### config.mk
export PLATFORM = asap7
export DESIGN_NAME = snoop_bus_arbiter
export DESIGN_NICKNAME = d
export VERILOG_FILES = /design/src/rtl/snoop_bus_arbiter_pkg.sv /design/src/rtl/snoop_bus_arbiter_req_fifo.sv /design/src/rtl/snoop_bus_arbiter.sv
export SDC_FILE = /design/constraint.sdc
export NUM_CORES = 1
export LEC_CHECK = 0
export BUFFER_PORTS_ARGS = -buffer_cell BUFx2_ASAP7_75t_R
export CORE_MARGIN = 0.75
export CORE_UTILIZATION = 32
export CORNER = WC
export DETAILED_ROUTE_END_ITERATION = 6
export GPL_ROUTABILITY_DRIVEN = 1
export MAX_ROUTING_LAYER = M5
export SLEW_MARGIN = 20
export SYNTH_ARGS = -nofsm -noshare
export SYNTH_HDL_FRONTEND = slang
export SYNTH_HIERARCHICAL = 1
export SYNTH_MINIMUM_KEEP_SIZE = 0
export SYNTH_SLANG_ARGS = --single-unit
### constraint.sdc
# times in ps, capacitances in fF
create_clock -name clk -period 1230 [get_ports clk]
set_clock_uncertainty 5 [all_clocks]
set_input_delay 61.5 -clock clk [delete_from_list [all_inputs] [get_ports clk]]
set_output_delay 61.5 -clock clk [all_outputs]
set_load 0.5 [all_outputs]
### src/rtl/snoop_bus_arbiter_pkg.sv
`default_nettype none
// ============================================================================
// Package     : types
// Description : Shared snoop-bus message types, arbiter FSM state encoding
//               and default sizing constants for the snoop bus arbiter.
// Revision    : 1.0 - initial release
// ============================================================================
package types;

  // Number of caches on the snoop bus in the default system build
  localparam int NUM_CPUS       = 4;
  // Default per-requester request queue depth
  localparam int DEF_FIFO_DEPTH = 2;

  // Snoop bus transaction kinds; BusIdle is the all-zero encoding
  typedef enum logic [1:0] {
    BusIdle = 2'd0,
    BusGetS = 2'd1,
    BusGetM = 2'd2,
    BusPutM = 2'd3
  } bus_tx_t;

  // Snoop bus message as seen by every cache and the responder
  typedef struct packed {
    logic        valid;
    bus_tx_t     bus_tx;
    logic [3:0]  source;
    logic [31:0] addr;
  } bus_msg_t;

  // Arbiter transaction FSM
  typedef enum logic [1:0] {
    IDLE  = 2'd0,
    BCAST = 2'd1,
    WAIT  = 2'd2
  } arb_state_t;

endpackage
`default_nettype wire

### src/rtl/snoop_bus_arbiter_req_fifo.sv
`default_nettype none
// ============================================================================
// Module      : req_fifo
// Description : Per-requester request queue. Power-of-two depth, pointers
//               one bit wider than the address so full/empty are told apart
//               by the wrap bit. Push is refused when full, pop when empty.
// Revision    : 1.0 - initial release
// ============================================================================
module req_fifo #(
  parameter int WIDTH = 8,
  parameter int DEPTH = 2
) (
  input  logic             clk,
  input  logic             rst_n,
  input  logic             push_i,
  input  logic [WIDTH-1:0] data_i,
  input  logic             pop_i,
  output logic [WIDTH-1:0] data_o,
  output logic             full_o,
  output logic             empty_o
);

  localparam int AW = $clog2(DEPTH);

  logic [AW:0]      wr_ptr_q, wr_ptr_d;
  logic [AW:0]      rd_ptr_q, rd_ptr_d;
  logic [WIDTH-1:0] mem_q [DEPTH];
  logic             do_push;
  logic             do_pop;

  assign full_o  = (wr_ptr_q[AW] != rd_ptr_q[AW]) &&
                   (wr_ptr_q[AW-1:0] == rd_ptr_q[AW-1:0]);
  assign empty_o = (wr_ptr_q == rd_ptr_q);
  assign do_push = push_i && !full_o;
  assign do_pop  = pop_i && !empty_o;
  assign data_o  = mem_q[rd_ptr_q[AW-1:0]];

  // Pointer advance; a simultaneous push and pop moves both and keeps the count
  always_comb begin
    wr_ptr_d = wr_ptr_q;
    rd_ptr_d = rd_ptr_q;
    if (do_push) wr_ptr_d = wr_ptr_q + 1'b1;
    if (do_pop)  rd_ptr_d = rd_ptr_q + 1'b1;
  end

  // Pointer registers, cleared to empty on reset
  always_ff @(posedge clk or negedge rst_n) begin
    if (!rst_n) begin
      wr_ptr_q <= '0;
      rd_ptr_q <= '0;
    end else begin
      wr_ptr_q <= wr_ptr_d;
      rd_ptr_q <= rd_ptr_d;
    end
  end

  // Storage array; contents are don't-care while the slot is not occupied
  always_ff @(posedge clk) begin
    if (do_push) mem_q[wr_ptr_q[AW-1:0]] <= data_i;
  end

endmodule
`default_nettype wire

### src/rtl/snoop_bus_arbiter.sv
`default_nettype none
// ============================================================================
// Module      : snoop_bus_arbiter
// Description : Round-robin arbiter for a snooping bus. Each cache has a small
//               request queue; one transaction at a time is broadcast for a
//               single cycle, then the arbiter waits for the responder's
//               bus_done before granting again.
//               Optional build macro SNOOP_BUS_PUTM_PRIORITY_EN: queues whose
//               head is BusPutM win over GetS/GetM heads (round-robin among
//               themselves using the same pointer).
// Revision    : 1.0 - initial release
// ============================================================================
module snoop_bus_arbiter
  import types::*;
#(
  parameter int NUM_REQ    = NUM_CPUS,
  parameter int FIFO_DEPTH = DEF_FIFO_DEPTH
) (
  input  logic                       clk,
  input  logic                       rst_n,
  input  logic [NUM_REQ-1:0]         req_valid,
  input  bus_msg_t                   req_msg [NUM_REQ],
  output logic [NUM_REQ-1:0]         req_ready,
  output bus_msg_t                   bus_out,
  input  logic                       bus_done,
  output logic                       busy,
  output logic [$clog2(NUM_REQ)-1:0] grant_id
);

  localparam int             IW       = $clog2(NUM_REQ);
  localparam int             MW       = $bits(bus_msg_t);
  localparam logic [IW-1:0]  LAST_IDX = IW'(NUM_REQ - 1);

  logic [NUM_REQ-1:0] full;
  logic [NUM_REQ-1:0] empty;
  logic [NUM_REQ-1:0] pop;
  bus_msg_t           head [NUM_REQ];
  logic [NUM_REQ-1:0] cand;

  arb_state_t    state_q;
  logic [IW-1:0] rr_ptr_q;
  logic [IW-1:0] grant_id_q;
  logic          busy_q;
  bus_msg_t      bus_out_q;

  logic          win_found;
  logic [IW-1:0] win_idx;
  logic [IW-1:0] rr_next;
  bus_msg_t      bcast_msg;

  // One request queue per cache
  for (genvar i = 0; i < NUM_REQ; i++) begin : g_fifo
    req_fifo #(
      .WIDTH (MW),
      .DEPTH (FIFO_DEPTH)
    ) u_req_fifo (
      .clk     (clk),
      .rst_n   (rst_n),
      .push_i  (req_valid[i]),
      .data_i  (req_msg[i]),
      .pop_i   (pop[i]),
      .data_o  (head[i]),
      .full_o  (full[i]),
      .empty_o (empty[i])
    );
  end

  assign req_ready = ~full;

`ifdef SNOOP_BUS_PUTM_PRIORITY_EN
  logic [NUM_REQ-1:0] putm_head;

  // Writebacks first: restrict candidates to PutM heads whenever any exist
  always_comb begin
    putm_head = '0;
    for (int i = 0; i < NUM_REQ; i++) begin
      putm_head[i] = !empty[i] && (head[i].bus_tx == BusPutM);
    end
    cand = (|putm_head) ? putm_head : ~empty;
  end
`else
  assign cand = ~empty;
`endif

  // Round-robin search: first candidate at or after rr_ptr, wrapping
  always_comb begin
    int idx;
    idx       = 0;
    win_found = 1'b0;
    win_idx   = '0;
    for (int k = 0; k < NUM_REQ; k++) begin
      idx = int'(rr_ptr_q) + k;
      if (idx >= NUM_REQ) idx = idx - NUM_REQ;
      if (!win_found && cand[idx]) begin
        win_found = 1'b1;
        win_idx   = IW'(idx);
      end
    end
  end

  assign rr_next = (win_idx == LAST_IDX) ? '0 : win_idx + 1'b1;

  // Broadcast image of the winning head, stamped with valid and source
  always_comb begin
    bcast_msg        = head[win_idx];
    bcast_msg.valid  = 1'b1;
    bcast_msg.source = 4'(win_idx);
  end

  // Winner is popped at the end of the broadcast cycle; its head is stable
  // until then because only a pop can change a queue head
  always_comb begin
    pop = '0;
    if (state_q == BCAST) pop[grant_id_q] = 1'b1;
  end

  // Transaction FSM with registered bus outputs
  always_ff @(posedge clk or negedge rst_n) begin
    if (!rst_n) begin
      state_q    <= IDLE;
      rr_ptr_q   <= '0;
      grant_id_q <= '0;
      busy_q     <= 1'b0;
      bus_out_q  <= '0;
    end else begin
      case (state_q)
        IDLE: begin
          if (win_found) begin
            state_q    <= BCAST;
            bus_out_q  <= bcast_msg;
            grant_id_q <= win_idx;
            rr_ptr_q   <= rr_next;
            busy_q     <= 1'b1;
          end
        end
        BCAST: begin
          state_q   <= WAIT;
          bus_out_q <= '0;
        end
        WAIT: begin
          if (bus_done) begin
            state_q <= IDLE;
            busy_q  <= 1'b0;
          end
        end
        default: begin
          state_q   <= IDLE;
          busy_q    <= 1'b0;
          bus_out_q <= '0;
        end
      endcase
    end
  end

  assign bus_out  = bus_out_q;
  assign busy     = busy_q;
  assign grant_id = grant_id_q;

endmodule
`default_nettype wire

### asap7_excerpts/config.mk
# From asap7/config.mk (excerpt)
# The design's config.mk overrides what is set with ?=.
export DONT_USE_CELLS          = *x1p*_ASAP7* *xp*_ASAP7*
export DONT_USE_CELLS          += SDF* ICG*
export IO_PLACER_H             ?= M4
export IO_PLACER_V             ?= M5
export PLACE_DENSITY ?= 0.60
export MIN_ROUTING_LAYER       ?= M2
export MIN_CLK_ROUTING_LAYER   ?= M4
export MAX_ROUTING_LAYER       ?= M7
### asap7_excerpts/tech.lef
# From asap7/lef/asap7_tech_1x_201209.lef (excerpt)
LAYER M1
  TYPE ROUTING ;
  DIRECTION VERTICAL ;
  PITCH 0.036 ;
  WIDTH 0.018 ;
END M1
LAYER M2
  TYPE ROUTING ;
  DIRECTION HORIZONTAL ;
  WIDTH 0.018 ;
  PITCH 0.045 0.036 ;
END M2
LAYER M3
  TYPE ROUTING ;
  DIRECTION VERTICAL ;
  PITCH 0.036 ;
  WIDTH 0.018 ;
END M3
LAYER M4
  TYPE ROUTING ;
  DIRECTION HORIZONTAL ;
  PITCH 0.048 ;
  WIDTH 0.024 ;
END M4
LAYER M5
  TYPE ROUTING ;
  DIRECTION VERTICAL ;
  PITCH 0.048 ;
  WIDTH 0.024 ;
END M5
LAYER M6
  TYPE ROUTING ;
  DIRECTION HORIZONTAL ;
  PITCH 0.064 ;
  WIDTH 0.032 ;
END M6
LAYER M7
  TYPE ROUTING ;
  DIRECTION VERTICAL ;
  PITCH 0.064 ;
  WIDTH 0.032 ;
  TYPE ROUTING ;
  DIRECTION VERTICAL ;
END M7
# From asap7/lef/asap7sc7p5t_28_R_1x_220121a.lef (excerpt)
SITE asap7sc7p5t
  CLASS CORE ;
  SIZE 0.054 BY 0.270 ;
END asap7sc7p5t
### asap7_excerpts/setRC.tcl
# From asap7/setRC.tcl (excerpt)
# kohm/um and fF/um, for estimates until the routed wires are extracted.
set_layer_rc -layer M2 -resistance 4.62311E-02 -capacitance 1.84542E-01
set_layer_rc -layer M3 -resistance 3.63251E-02 -capacitance 1.53955E-01
set_layer_rc -layer M4 -resistance 2.03083E-02 -capacitance 1.89434E-01
set_layer_rc -layer M5 -resistance 1.93005E-02 -capacitance 1.71593E-01
set_layer_rc -layer M6 -resistance 1.18619E-02 -capacitance 1.76146E-01
set_layer_rc -layer M7 -resistance 1.25311E-02 -capacitance 1.47030E-01
set_wire_rc -signal -resistance 3.23151E-02 -capacitance 1.73323E-01
set_wire_rc -clock -resistance 5.13971E-02 -capacitance 1.44549E-01
### asap7_excerpts/cells.lib
/* Parts of the Liberty data used for synthesis and timing (excerpt, values as in the source). It
   holds, for a selection of cell families, the type with the most instances after synthesis (run
   1). It also covers part of the worst setup path after layout (run 1). Delay tables are given for
   some arcs of that path, cut to the rows and columns near its slews and loads. Where several
   tables fit an arc's edges, the slowest sets its delay; tables that set no delay on this path are
   left out. The other tables are samples, cut to their first index points. All files have the units
   and conditions of the first. Other cells, attributes and tables are omitted. */
/* asap7/lib/NLDM/asap7sc7p5t_AO_RVT_SS_nldm_211120.lib.gz */
library (asap7sc7p5t_AO_RVT_SS_nldm_211120) {
  delay_model : table_lookup;
  capacitive_load_unit (1,ff);
  leakage_power_unit : "1pW";
  time_unit : "1ps";
  voltage_unit : "1V";
  nom_temperature : 100;
  nom_voltage : 0.63;
  operating_conditions (PVT_0P63V_100C) {
    process : 1;
    temperature : 100;
    voltage : 0.63;
  }
  lu_table_template (delay_template_7x7_x1) {
    variable_1 : input_net_transition;
    variable_2 : total_output_net_capacitance;
  }
  cell (AO221x1_ASAP7_75t_R) {
    area : 0.1458;
    pin (Y) {
      direction : output;
      function : "(A1 * A2) + (B1 * B2) + (C)";
      timing () {
        related_pin : "C";
        timing_sense : positive_unate;
        timing_type : combinational;
        when : "(A1 * !A2 * !B1 * !B2)";
        cell_rise (delay_template_7x7_x1) {
          index_1 ("20, 40, 80");
          index_2 ("0.72, 1.44");
          values ( \
            "30.7377, 35.8764", \
            "37.6827, 42.827", \
            "48.2371, 53.541" \
          );
        }
      }
    }
    pin (A1) {
      direction : input;
      capacitance : 0.437155;
    }
    pin (A2) {
      direction : input;
      capacitance : 0.404668;
    }
    pin (B1) {
      direction : input;
      capacitance : 0.483656;
    }
    pin (B2) {
      direction : input;
      capacitance : 0.451061;
    }
    pin (C) {
      direction : input;
      capacitance : 0.447895;
    }
  }
}
/* asap7/lib/NLDM/asap7sc7p5t_INVBUF_RVT_SS_nldm_220122.lib.gz */
library (asap7sc7p5t_INVBUF_RVT_SS_nldm_211120) {
  lu_table_template (delay_template_7x7_x1) {
    variable_1 : input_net_transition;
    variable_2 : total_output_net_capacitance;
  }
  cell (BUFx5_ASAP7_75t_R) {
    area : 0.11664;
    pin (Y) {
      direction : output;
      function : "A";
      timing () {
        related_pin : "A";
        timing_sense : positive_unate;
        timing_type : combinational;
        cell_rise (delay_template_7x7_x1) {
          index_1 ("20, 40");
          index_2 ("46.08, 92.16");
          values ( \
            "92.3516, 151.897", \
            "99.6593, 159.125" \
          );
        }
      }
    }
    pin (A) {
      direction : input;
      capacitance : 0.587514;
    }
  }
  cell (INVx1_ASAP7_75t_R) {
    area : 0.04374;
    leakage_power () {
      value : 707.158;
    }
    pin (Y) {
      direction : output;
      function : "!A";
    }
    pin (A) {
      direction : input;
      capacitance : 0.578766;
    }
  }
}
/* asap7/lib/NLDM/asap7sc7p5t_OA_RVT_SS_nldm_211120.lib.gz */
library (asap7sc7p5t_OA_RVT_SS_nldm_211120) {
  lu_table_template (delay_template_7x7_x1) {
    variable_1 : input_net_transition;
    variable_2 : total_output_net_capacitance;
  }
  cell (OA21x2_ASAP7_75t_R) {
    area : 0.10206;
    leakage_power () {
      value : 2495.68;
    }
    pin (Y) {
      direction : output;
      function : "(A1 * B) + (A2 * B)";
      timing () {
        related_pin : "B";
        timing_sense : positive_unate;
        timing_type : combinational;
        when : "(A1 * !A2)";
        cell_rise (delay_template_7x7_x1) {
          index_1 ("160, 320");
          index_2 ("1.44, 2.88, 5.76, 11.52");
          values ( \
            "60.4605, 66.692, 77.1917, 96.3661", \
            "77.876, 84.6309, 95.6108, 115.022" \
          );
        }
      }
    }
    pin (A1) {
      direction : input;
      capacitance : 0.513005;
    }
    pin (A2) {
      direction : input;
      capacitance : 0.542924;
    }
    pin (B) {
      direction : input;
      capacitance : 0.531608;
    }
  }
}
/* asap7/lib/NLDM/asap7sc7p5t_SEQ_RVT_SS_nldm_220123.lib */
library (asap7sc7p5t_SEQ_RVT_SS_nldm_220123) {
  lu_table_template (delay_template_7x7) {
    variable_1 : input_net_transition;
    variable_2 : total_output_net_capacitance;
  }
  power_lut_template (passive_power_template_7x1) {
    variable_1 : input_transition_time;
  }
  cell (DFFASRHQNx1_ASAP7_75t_R) {
    area : 0.37908;
    pin (QN) {
      direction : output;
      function : "IQN";
      timing () {
        related_pin : "CLK";
        timing_sense : non_unate;
        timing_type : rising_edge;
        cell_rise (delay_template_7x7) {
          index_1 ("10, 20, 40");
          index_2 ("0.72, 1.44, 2.88");
          values ( \
            "77.2531, 85.3986, 98.8772", \
            "80.9714, 89.1247, 102.605", \
            "87.9139, 96.0466, 109.524" \
          );
        }
      }
    }
    pin (CLK) {
      direction : input;
      capacitance : 0.433982;
    }
    pin (D) {
      direction : input;
      capacitance : 0.527811;
    }
    pin (RESETN) {
      direction : input;
      capacitance : 0.704025;
    }
    pin (SETN) {
      direction : input;
      capacitance : 1.02641;
    }
    ff (IQN,IQNN) {
      clear : "!SETN";
      clocked_on : "CLK";
      next_state : "!D";
      preset : "!RESETN";
    }
  }
  cell (DFFHQNx1_ASAP7_75t_R) {
    area : 0.2916;
    leakage_power () {
      value : 3148.24;
    }
    pin (QN) {
      direction : output;
      function : "IQN";
    }
    pin (CLK) {
      direction : input;
      capacitance : 0.446638;
      internal_power () {
        when : "(!D * !QN)";
        fall_power (passive_power_template_7x1) {
          index_1 ("5, 10, 20");
          values ( \
            "0.451302, 0.449199, 0.445102" \
          );
        }
      }
    }
    pin (D) {
      direction : input;
      capacitance : 0.524726;
    }
    ff (IQN,IQNN) {
      clocked_on : "CLK";
      next_state : "!D";
    }
  }
}
/* asap7/lib/NLDM/asap7sc7p5t_SIMPLE_RVT_SS_nldm_211120.lib.gz */
library (asap7sc7p5t_SIMPLE_RVT_SS_nldm_211120) {
  lu_table_template (delay_template_7x7_x1) {
    variable_1 : input_net_transition;
    variable_2 : total_output_net_capacitance;
  }
  cell (AND2x2_ASAP7_75t_R) {
    area : 0.08748;
    pin (Y) {
      direction : output;
      function : "(A * B)";
      timing () {
        related_pin : "A";
        timing_sense : positive_unate;
        timing_type : combinational;
        cell_rise (delay_template_7x7_x1) {
          index_1 ("80, 160");
          index_2 ("5.76, 11.52, 23.04");
          values ( \
            "60.8046, 79.8156, 116.901", \
            "71.9783, 91.0546, 128.687" \
          );
        }
      }
    }
    pin (A) {
      direction : input;
      capacitance : 0.447496;
    }
    pin (B) {
      direction : input;
      capacitance : 0.490388;
    }
  }
  cell (AND3x1_ASAP7_75t_R) {
    area : 0.08748;
    leakage_power () {
      value : 1507.8;
    }
    pin (Y) {
      direction : output;
      function : "(A * B * C)";
    }
    pin (A) {
      direction : input;
      capacitance : 0.548668;
    }
    pin (B) {
      direction : input;
      capacitance : 0.511133;
    }
    pin (C) {
      direction : input;
      capacitance : 0.510343;
    }
  }
  cell (NAND2x1_ASAP7_75t_R) {
    area : 0.08748;
    leakage_power () {
      value : 1019.9;
    }
    pin (Y) {
      direction : output;
      function : "(!A) + (!B)";
    }
    pin (A) {
      direction : input;
      capacitance : 0.924899;
    }
    pin (B) {
      direction : input;
      capacitance : 0.924444;
    }
  }
  cell (NOR2x1_ASAP7_75t_R) {
    area : 0.08748;
    pin (Y) {
      direction : output;
      function : "(!A * !B)";
      timing () {
        related_pin : "B";
        timing_sense : negative_unate;
        timing_type : combinational;
        cell_rise (delay_template_7x7_x1) {
          index_1 ("10, 20, 40");
          index_2 ("1.44, 2.88, 5.76");
          values ( \
            "18.2622, 27.5688, 45.9378", \
            "21.2471, 30.6211, 48.9933", \
            "26.8619, 36.9603, 55.316" \
          );
        }
      }
    }
    pin (A) {
      direction : input;
      capacitance : 0.940205;
    }
    pin (B) {
      direction : input;
      capacitance : 0.955654;
    }
  }
  cell (XNOR2x2_ASAP7_75t_R) {
    area : 0.16038;
    pin (Y) {
      direction : output;
      function : "(A * B) + (!A * !B)";
      timing () {
        related_pin : "A";
        timing_sense : negative_unate;
        timing_type : combinational;
        when : "!B";
        cell_fall (delay_template_7x7_x1) {
          index_1 ("80, 160, 320");
          index_2 ("1.44, 2.88");
          values ( \
            "70.9354, 76.5282", \
            "83.8612, 89.4026", \
            "102.893, 108.437" \
          );
        }
      }
    }
    pin (A) {
      direction : input;
      capacitance : 0.902191;
    }
    pin (B) {
      direction : input;
      capacitance : 0.858791;
    }
  }
}
# ---- Cells and area after synthesis (run 1), for the excerpt's cell types
# lib_cell n total_area_um2
set synth_cell_usage {}
lappend synth_cell_usage {NAND2x1 314 27.469}
lappend synth_cell_usage {DFFHQNx1 312 90.979}
lappend synth_cell_usage {INVx1 228 9.973}
lappend synth_cell_usage {OA21x2 181 18.473}
lappend synth_cell_usage {AND3x1 172 15.047}
lappend synth_cell_usage {AND2x2 87 7.611}
lappend synth_cell_usage {DFFASRHQNx1 60 22.745}
lappend synth_cell_usage {AO221x1 12 1.750}
lappend synth_cell_usage {XNOR2x2 4 0.642}
lappend synth_cell_usage {NOR2x1 4 0.350}
lappend synth_cell_usage {{types not in the excerpt (28)} 684 83.325}
lappend synth_cell_usage {{all cells} 2058 278.361}

# ---- Worst setup path after layout (run 1), arc by arc
# Extracted parasitics: loads include the wires, and delays are computed at the effective capacitance, not at the whole load.
dict set report layout_launch {
  path_kind {register -> register}
  launch_clk_at_ps 130.9
}
# lib_cell pins edges input_wire_delay_ps in_slew_ps output_load_fF cell_delay_ps
set layout_arcs {}
lappend layout_arcs {DFFASRHQNx1 {CLK -> QN} {rise -> rise} 0.0 27.1 0.74 83.7}
lappend layout_arcs {BUFx5 {A -> Y} {rise -> rise} 0.1 29.6 66.05 111.2}
lappend layout_arcs {XNOR2x2 {A -> Y} {rise -> fall} 17.7 220.9 1.03 89.5}
lappend layout_arcs {AND2x2 {A -> Y} {fall -> fall} 0.0 20.5 4.66 44.1}
lappend layout_arcs {AND4x1 {C -> Y} {fall -> fall} 1.4 33.2 1.59 37.1}
lappend layout_arcs {NOR2x1 {B -> Y} {fall -> rise} 0.3 21.9 1.64 23.0}
lappend layout_arcs {AND2x2 {B -> Y} {rise -> rise} 0.1 32.8 13.33 76.6}
lappend layout_arcs {AND2x2 {A -> Y} {rise -> rise} 1.5 106.1 20.09 107.6}
lappend layout_arcs {OA21x2 {B -> Y} {rise -> rise} 7.8 162.5 3.28 68.1}
lappend layout_arcs {AO221x1 {C -> Y} {rise -> rise} 1.3 35.8 0.61 35.4}
dict set report layout_path_end {
  t_arrival_ps 837.3
  t_required_ps 1316.9
  slack_ps 479.6
}

==> run metrics, run 1 <==
Synth Instances=1878; drt drc=0; Congestion Overflow GR=0; nature of the critical path endpoint=flop; Worst Setup EP=bus_out[17]; Final setup viols=0; CP top delay family=simple AND/OR/NAND/NOR gates; Period minus WS final=750 ps; Worst Setup SP=g_fifo[3].u_req_fifo/rd_ptr_q[0]; largest net degree at the start of global routing=78; WP data required=1317 ps; Pwr Density=5900 nW/um^2; CP dominant cell by count=AND2x2; Placed Area=260 sq um; Worst slew margin=0.188; Worst EP arrival=837 ps; Ports=209; Initial Util=0.324; critical path type=reg -> reg; Crit path buffers/inverters=1; average cell area after synthesis=0.135 sq um; share of layout cells above drive strength 1=0.423; Critical R2R Launch=g_fifo[3].u_req_fifo/rd_ptr_q[0]; cell area after synthesis=253 sq um; final hold violation count=0; Critical Path, Cell by Cell=BUFx5 > XNOR2x2 > AND2x2 > AND4x1 > NOR2x1 > AND2x2 > AND2x2 > OA21x2 > AO221x1; Worst-Margin Slew=260 ps; drt first pass iters=4; setup bufs post-CTS=0; die area=876 sq um; antenna viol nets, final=0; CP Max Fanout=77; DIE HEIGHT=29.6 um; Die Width=29.6 um; Clock Latency Late Sink=133 ps; commonest non-fill, non-tap cell in the layout=BUFx2; Vias=19026; gpl congestion=0.624; Setup crit start kind=flop; fin nets=2413; final wirelength=7000 um; min-delay worst type=in -> reg; via density per instance=7.55; Core ar.=781 sq um; CTS sink count=332; Worst path depth=9; cell row count=103; DP HPWL=4730 um; area grow syn2layout=14.5%; routed len/inst=2.78 um; CP max stage cell=BUFx5; outcome=finished, final reports clean; CTS Root Cell=BUFx8; Worst-path clk slew=27 ps; r2r endpoint=bus_out[17]; CTS tree=built; sum of negative setup slack=0 ps; max-cap check violation count=0; FMAX=1.33 GHz; vias in the first global route=16958; Slew Viols, Final=0; Leak=3020 nW; dpl ws=402 ps; most frequent cells in the layout=BUFx2, NAND2x1, DFFHQNx1; worst setup margin=480 ps; Yosys warning total=36; FF-to-FF path depth=9; global-route wire length before repair=10100 um; ant diodes=0; clock buffer count from CTS=20; RSZ-0062 raised after global routing=false; H-tree lvl count=1; Initial DRC Count=447; post-route cell area=289 sq um; Buffers on Ports=186; Final period util=0.610; r2r setup slk=480 ps; worst vdd ir=2.34 mV; clock buffer depth=3; gr usage total=0.122; max incr delay on CP=111 ps
## per-stage QoR
| step | power (mW) | utilization | hold slack [ps] | cells |
|---|---|---|---|---|
| 2_1_floorplan | 1.39 | - | 28.3 | 1934 |
| 4_1_cts | 1.69 | 0.369 | 0.0924 | 2513 |
| 6_report | 1.71 | 0.371 | 5.14 | 2521 |
| 3_3_place_gp | 1.47 | 0.333 | 72.5 | 2207 |
| 5_1_grt | 1.76 | 0.371 | 0.591 | 2521 |
| 3_5_place_dp | 1.48 | 0.333 | 73.3 | 2207 |
## area by class of cell
type | instances | area, sq um
Clock buffer | 33 | 8.22
Tap cell | 258 | 7.52
Inverter | 212 | 9.39
Multi-Input combinational cell | 1133 | 123
Sequential cell | 332 | 102
Tie cell | 62 | 2.71
Timing Repair Buffer | 489 | 36.4
Fill cell | 3670 | 492
Clock inverter | 2 | 0.452
## how the worst min path moves through the flow
stage / endpoint / depth (start not counted) / slack, ps / start
floorplan: bus_out[0] / 0 / 28 / rst_n
global route: g_fifo[3].u_req_fifo/mem_q[1][3] / 4 / 0.6 / req_msg[3]
finish: g_fifo[2].u_req_fifo/mem_q[1][9] / 4 / 5 / req_msg[48]
CTS: g_fifo[2].u_req_fifo/mem_q[1][3] / 4 / 0.09 / req_msg[42]
global placement: g_fifo[1].u_req_fifo/mem_q[0][21] / 1 / 73 / g_fifo[1].u_req_fifo/mem_q[0][21]
detailed placement: g_fifo[0].u_req_fifo/mem_q[0][9] / 1 / 73 / g_fifo[0].u_req_fifo/mem_q[0][9]
## registers in the layout (all words and copies together) (netlist names)
register                    flops
g_fifo.u_req_fifo/wr_ptr_q      8
busy                            1
state_q                         2
g_fifo.u_req_fifo/rd_ptr_q      8
rr_ptr_q                        2
bus_out                        37
g_fifo.u_req_fifo/mem_q       272
grant_id                        2
## worst register-to-register path: cells and delay by family, from the launching register on
family,cells,stage delay (ps)
AOI/OAI and AO/OA,2,113
xor gates and xnor gates,1,107
buffers and inverters,1,111
DFF,1,84
and+or+nand+nor,5,292
## metal layers
layer	up-vias	routed length, um	share of wire	GRT usage
M1	7052	-	-	-
M2	10714	2830	0.40	0.235
M3	1132	3320	0.47	0.185
M4	128	648	0.093	0.0183
M5	0	202	0.029	0.0158
M6	0	0	0	-
M7	-	0	0	-
## timing repair
action	in CTS	in global routing
resized for setup	0	0
hold buffers	271	2
setup endpoints to repair	0	0
endpoints found under the hold margin	300	2
## where the power goes
group          leakage (nW)  internal [mW]  switching, mW
logic                  1890          0.448          0.506
clock network           180          0.110         0.0911
registers               954          0.477         0.0735
total                  3020           1.03          0.670
Note: power is estimated with default switching activity, not from simulation.
==> inputs of run 2 (changes only) <==
ABC_AREA = 1   (was unset)
clock period = 738 ps   (was 1230 ps; I/O delays follow)
==> run 2 against run 1 <==
Against the previous run:
- clock power grew 83%
- final area grew 31%
- synthesized cell count grew 35%
- setup slack lost 430 ps
- wire length grew 1.6%
- fmax grew 9.5%
- global-route usage shrank 1.9 points
- sequential cell count is the same
- first-iteration DRC count shrank 17%
- non-clock buffer count grew 337
- largest power group unchanged
- highest routed layer unchanged
==> run metrics, run 2 <==
Fin Hold WS=6.79 ps (+1.65 ps); Critical Path, Cell by Cell=XOR2x2 > NOR2x1 > INVx1 > NAND2x1 > NAND2x1 > NOR2x1 > OAI21x1 > NAND2x1 > BUFx5 > AOI21x1 > OAI21x1 > NAND3x1; multi-input logic area=173 sq um (+41%); Worst slew margin=0.237 (+0.0490); Worst Setup EP=bus_out[14]; worst setup margin=52.8 ps (-427 ps); Congestion Overflow GR=0 (unchanged); CP top delay family=simple AND/OR/NAND/NOR gates; WP data required=827 ps (-490 ps); post-route cell area=380 sq um (+31%); worst vdd ir=3.81 mV (+63%); nature of the critical path endpoint=flop; DP HPWL=5090 um (+7.6%); dpl cells=2914 (+32%); Clock Latency Late Sink=135 ps (+2 ps); WL M2=2980 um (+5.4%); gpl congestion=0.595 (-4.7%); r2r setup slk=53 ps (-427 ps); max-cap check violation count=0 (unchanged); CTS sink count=332 (unchanged); post-CTS sizing=0 (unchanged); final wirelength=7110 um (+1.6%); RSZ-0062 raised after global routing=false; fin nets=3393 (+41%); Pwr Density=8930 nW/um^2 (+51%); area grow syn2layout=21.3%; max reg flops=272 (unchanged); Yosys warning total=36 (unchanged); Leak=3750 nW (+24%); final hold violation count=0 (unchanged); CP dominant cell by count=NAND2x1; Ports=209 (unchanged); CP Max Fanout=56 (-27%); CTS tree=built; critical path type=reg -> reg; global-route wire length before repair=10900 um (+7.5%); Final period util=0.928 (+0.318); cell row count=115 (+12%); sum of negative setup slack=0 ps (unchanged); sequential cell area=102 sq um (unchanged); Placed Area=327 sq um (+26%); share of layout cells above drive strength 1=0.297 (-0.126); Die Width=32.8 um (+11%); # hold bufs at CTS=575 (+110%); r2r endpoint=bus_out[14]; CTS Root Cell=BUFx8; count of non-filler cells in the finished layout=3534 (+40%); H-tree lvl count=1 (unchanged); Initial Util=0.323 (-0.000733); clock buffer count from CTS=23 (+15%); gr usage total=0.103 (-0.0186); Worst-path clk slew=24 ps (-3 ps); max incr delay on CP=116 ps (+5 ps); Worst Setup SP=g_fifo[3].u_req_fifo/wr_ptr_q[1]; Worst path depth=12 (+3); Period minus WS final=685 ps (-65.2 ps); setup bufs post-CTS=0 (unchanged); clock buffer depth=3 (unchanged); fillers=4797 (+31%); Core ar.=969 sq um (+24%); average cell area after synthesis=0.124 sq um (-8.1%); FF-to-FF path depth=12 (+3); WL M3=3550 um (+6.8%); vias in the first global route=20522 (+21%); Final setup viols=0 (unchanged); Worst EP arrival=774 ps (-64 ps); dpl ws=68.5 ps (-333 ps); drt drc=0 (unchanged); WL M4=415 um (-36%); ant diodes=0 (unchanged); via density per instance=6.22 (-18%); commonest non-fill, non-tap cell in the layout=BUFx2; Synth Instances=2530 (+35%); Slew Viols, Final=0 (unchanged); Setup crit start kind=flop; outcome=finished, final reports clean; cell area after synthesis=313 sq um (+24%); die area=1070 sq um (+23%); routed len/inst=2.01 um (-28%); Crit path buffers/inverters=2 (+1); largest net degree at the start of global routing=72 (-7.7%); CP max stage cell=DFFASRHQNx1; Initial DRC Count=369 (-17%); Critical R2R Launch=g_fifo[3].u_req_fifo/wr_ptr_q[1]; Tot Pwr=3.39 mW (+98%); Buffers on Ports=186 (unchanged); antenna viol nets, final=0 (unchanged); FMAX=1.46 GHz (+9.5%); Vias=21991 (+16%); drt first pass iters=4 (unchanged); DIE HEIGHT=32.8 um (+11%); most frequent cells in the layout=BUFx2, INVx1, OAI21x1; Util after Layout=0.392 (+0.0211); max layer used=M5; Worst-Margin Slew=244 ps (-15.7 ps); min-delay worst type=in -> reg
-- run 2: cell types whose count changed in the layout (fill, tap and decap cells not counted), moves of 160 or more --
cell | previous run | this run
BUFx2 | 481 | 777
INVx1 | 204 | 461
NOR2x1 | 4 | 218
OA21x2 | 161 | 1
OAI21x1 | 7 | 378
NAND3x1 | 0 | 300
-- run 2: worst register-to-register path: cells and delay by family, from the launching register on --
family | cells | stage delay (ps)
and+or+nand+nor | 6 | 182
AOI/OAI and AO/OA | 3 | 134
buffers and inverters | 2 | 134
DFF | 1 | 116
xor gates and xnor gates | 1 | 75
-- run 2: layer usage --
layer | track usage | vias up
M2 | 0.191 | 12034
M1 | - | 9155
M6 | - | 0
M5 | 0.0120 | 0
M7 | - | -
M4 | 0.0148 | 133
M3 | 0.165 | 669
-- run 2: how the worst min path moves through the flow --
stage,from,endpoint,slack (ps),depth (start not counted)
finish,req_msg[68],g_fifo[2].u_req_fifo/mem_q[0][29],7,5
global route,req_msg[68],g_fifo[2].u_req_fifo/mem_q[0][29],0.3,5
CTS,rst_n,bus_out[11],3,4
detailed placement,rst_n,g_fifo[2].u_req_fifo/wr_ptr_q[1],68,1
global placement,rst_n,g_fifo[2].u_req_fifo/wr_ptr_q[1],68,1
floorplan,rst_n,bus_out[0],4,0
-- run 2: layout make-up --
class	count	share of cell area
flip-flops and latches	332	0.269
inverters	469	0.0549
multi-input cells	1516	0.456
repair buffers	826	0.165
clock buffers	36	0.0242
well taps	288	0.0221
clock inverters	5	0.00192
tie cells	62	0.00714
-- run 2: power breakdown --
part	switching (mW)	leakage [nW]	internal (mW)	total, mW
registers	0.0967	944	0.786	0.884
clock network	0.161	206	0.207	0.368
logic	1.38	2600	0.759	2.14
total	1.63	3750	1.75	3.39
==> inputs of run 3 (changes only) <==
CORE_UTILIZATION = 43   (was 32)
==> run 3 against run 2 <==
Against the previous run:
- utilization increased by 13 points
- cell count decreased by 2.0%
- via count increased by 2.7%
- sequential cell count unchanged
- sequential power about the same
- critical path depth decreased by 1
- non-clock buffer count decreased by 31
- die area decreased by 24%
- critical path type unchanged
==> run metrics, run 3 (synthesis gave the netlist of run 2 again) <==
Ports=209 (unchanged); CTS Root Cell=BUFx8; worst setup margin=49.8 ps (-2.96 ps); WP data required=824 ps (-2 ps); CTS tree=built; Die Width=28.5 um (-13%); Period minus WS final=688 ps (+2.96 ps); Placed Area=325 sq um (-0.82%); clock buffer count from CTS=22 (-4.3%); worst vdd ir=5.30 mV (+39%); Worst EP arrival=775 ps (about the same); fin nets=3361 (-0.94%); Clock Latency Late Sink=134 ps (about the same); Worst-Margin Slew=263 ps (+18.5 ps); DIE HEIGHT=28.5 um (-13%); Worst slew margin=0.179 (-0.0578); ant diodes=0 (unchanged); CTS sink count=332 (unchanged); Initial DRC Count=299 (-19%); Setup crit start kind=flop; critical path type=reg -> reg; gr usage total=0.140 (+0.0365); Slew Viols, Final=0 (unchanged); Tot Pwr=3.37 mW (-0.52%); min-delay worst type=in -> reg; Final period util=0.932 (+0.00401); nature of the critical path endpoint=flop; Final setup viols=0 (unchanged); commonest non-fill, non-tap cell in the layout=BUFx2; fillers=3638 (-24%); drt first pass iters=4 (unchanged); antenna viol nets, final=0 (unchanged); CP Max Fanout=11 (-80%); area grow syn2layout=20.3%; Vias=22591 (+2.7%); sequential cell area=102 sq um (unchanged); Initial Util=0.434 (+0.112); Leak=3710 nW (-0.98%); Worst-path clk slew=25 ps (about the same); H-tree lvl count=1 (unchanged); drt drc=0 (unchanged); FMAX=1.45 GHz (-0.43%); Core ar.=720 sq um (-26%); most frequent cells in the layout=BUFx2, INVx1, OAI21x1; max-cap check violation count=0 (unchanged); outcome=finished, final reports clean; final wirelength=7200 um (+1.2%); Congestion Overflow GR=0 (unchanged); routed len/inst=2.08 um (+3.3%); vias in the first global route=21663 (+5.6%); post-route cell area=376 sq um (-0.86%); die area=811 sq um (-24%); Buffers on Ports=186 (unchanged); DP HPWL=4890 um (-4.0%); clock buffer depth=3 (unchanged); dpl ws=66.3 ps (-2.19 ps); RSZ-0062 raised after global routing=false; multi-input logic area=173 sq um (unchanged); global-route wire length before repair=11200 um (+2.9%); final hold violation count=0 (unchanged); sum of negative setup slack=0 ps (unchanged); via density per instance=6.53 (+4.9%); gpl congestion=0.598 (+0.52%); share of layout cells above drive strength 1=0.290 (-0.00700); Util after Layout=0.523 (+0.131); max reg flops=272 (unchanged); Pwr Density=8960 nW/um^2 (+0.35%); largest net degree at the start of global routing=72 (unchanged); cell row count=99 (-14%)
[run 3: cell count changes in the layout (fill, tap and decap cells not counted), moves of 2 or more]
cell	change
BUFx16f	+6
BUFx2	-22
BUFx3	-3
BUFx5	-4
BUFx6f	-6
INVx3	+4
INVx5	-2
[run 3: critical path: stages (launching register included)]
cell	delay (ps)
DFFASRHQNx1	117
XOR2x2	75
NOR2x1	39
INVx1	37
NAND2x1	20
NAND2x1	38
AND4x1	85
NOR2x2	39
NOR2x2	61
BUFx6f	63
OAI21x1	27
NAND3x1	25
[run 3: area by class of cell]
type                       count  area share
timing repair buffer         795       0.163
tie                           62     0.00721
clock inverter                 5     0.00163
inverter                     469      0.0554
sequential                   332       0.271
clock buffer                  35      0.0232
tap                          248      0.0192
multi-input combinational   1516       0.459
[run 3: path summary, 6_finish.rpt]
kind                                                    from                                 to  slack [ps]  cells past startpoint
max                         g_fifo[3].u_req_fifo/wr_ptr_q[1]                        bus_out[15]          50                     11
min                                             req_msg[126]   g_fifo[0].u_req_fifo/mem_q[0][9]           5                      5
max reg2reg                 g_fifo[3].u_req_fifo/wr_ptr_q[1]                        bus_out[15]          50                     11
min reg2reg                g_fifo[3].u_req_fifo/mem_q[0][20]  g_fifo[3].u_req_fifo/mem_q[0][20]          86                      3
max in group asynchronous                              rst_n   g_fifo[3].u_req_fifo/rd_ptr_q[0]         568                      8
min in group asynchronous                              rst_n                         bus_out[8]          21                      6
[run 3: power by group]
group	leakage (nW)	switching, mW	total (mW)	internal (mW)
Sequential	944	0.0973	0.884	0.786
Combinational	2580	1.39	2.14	0.745
Clock	191	0.157	0.351	0.194
Total	3710	1.64	3.37	1.72
[run 3: repair_timing]
| action | in CTS | in global routing |
|---|---|---|
| gates resized for setup | 0 | 0 |
| hold buffers | 548 | 3 |
| hold endpoints to repair | 303 | 9 |
| setup buffers | 0 | 0 |
[run 3: metrics by stage]
step                std cells  hold WS, ps
floorplan                2586         3.65
detailed placement       2863         59.1
CTS                      3451         1.40
global placement         2863         59.7
global route             3462        0.333
finish                   3462         5.13
[run 3: routing by layer]
layer / vias to the layer above / global-route usage / wire, um
M1: 9090 / - / -
M2: 12473 / 0.260 / 2890
M3: 886 / 0.229 / 3670
M4: 142 / 0.0166 / 497
M5: 0 / 0.0124 / 139
M6: 0 / - / 0
M7: - / - / 0
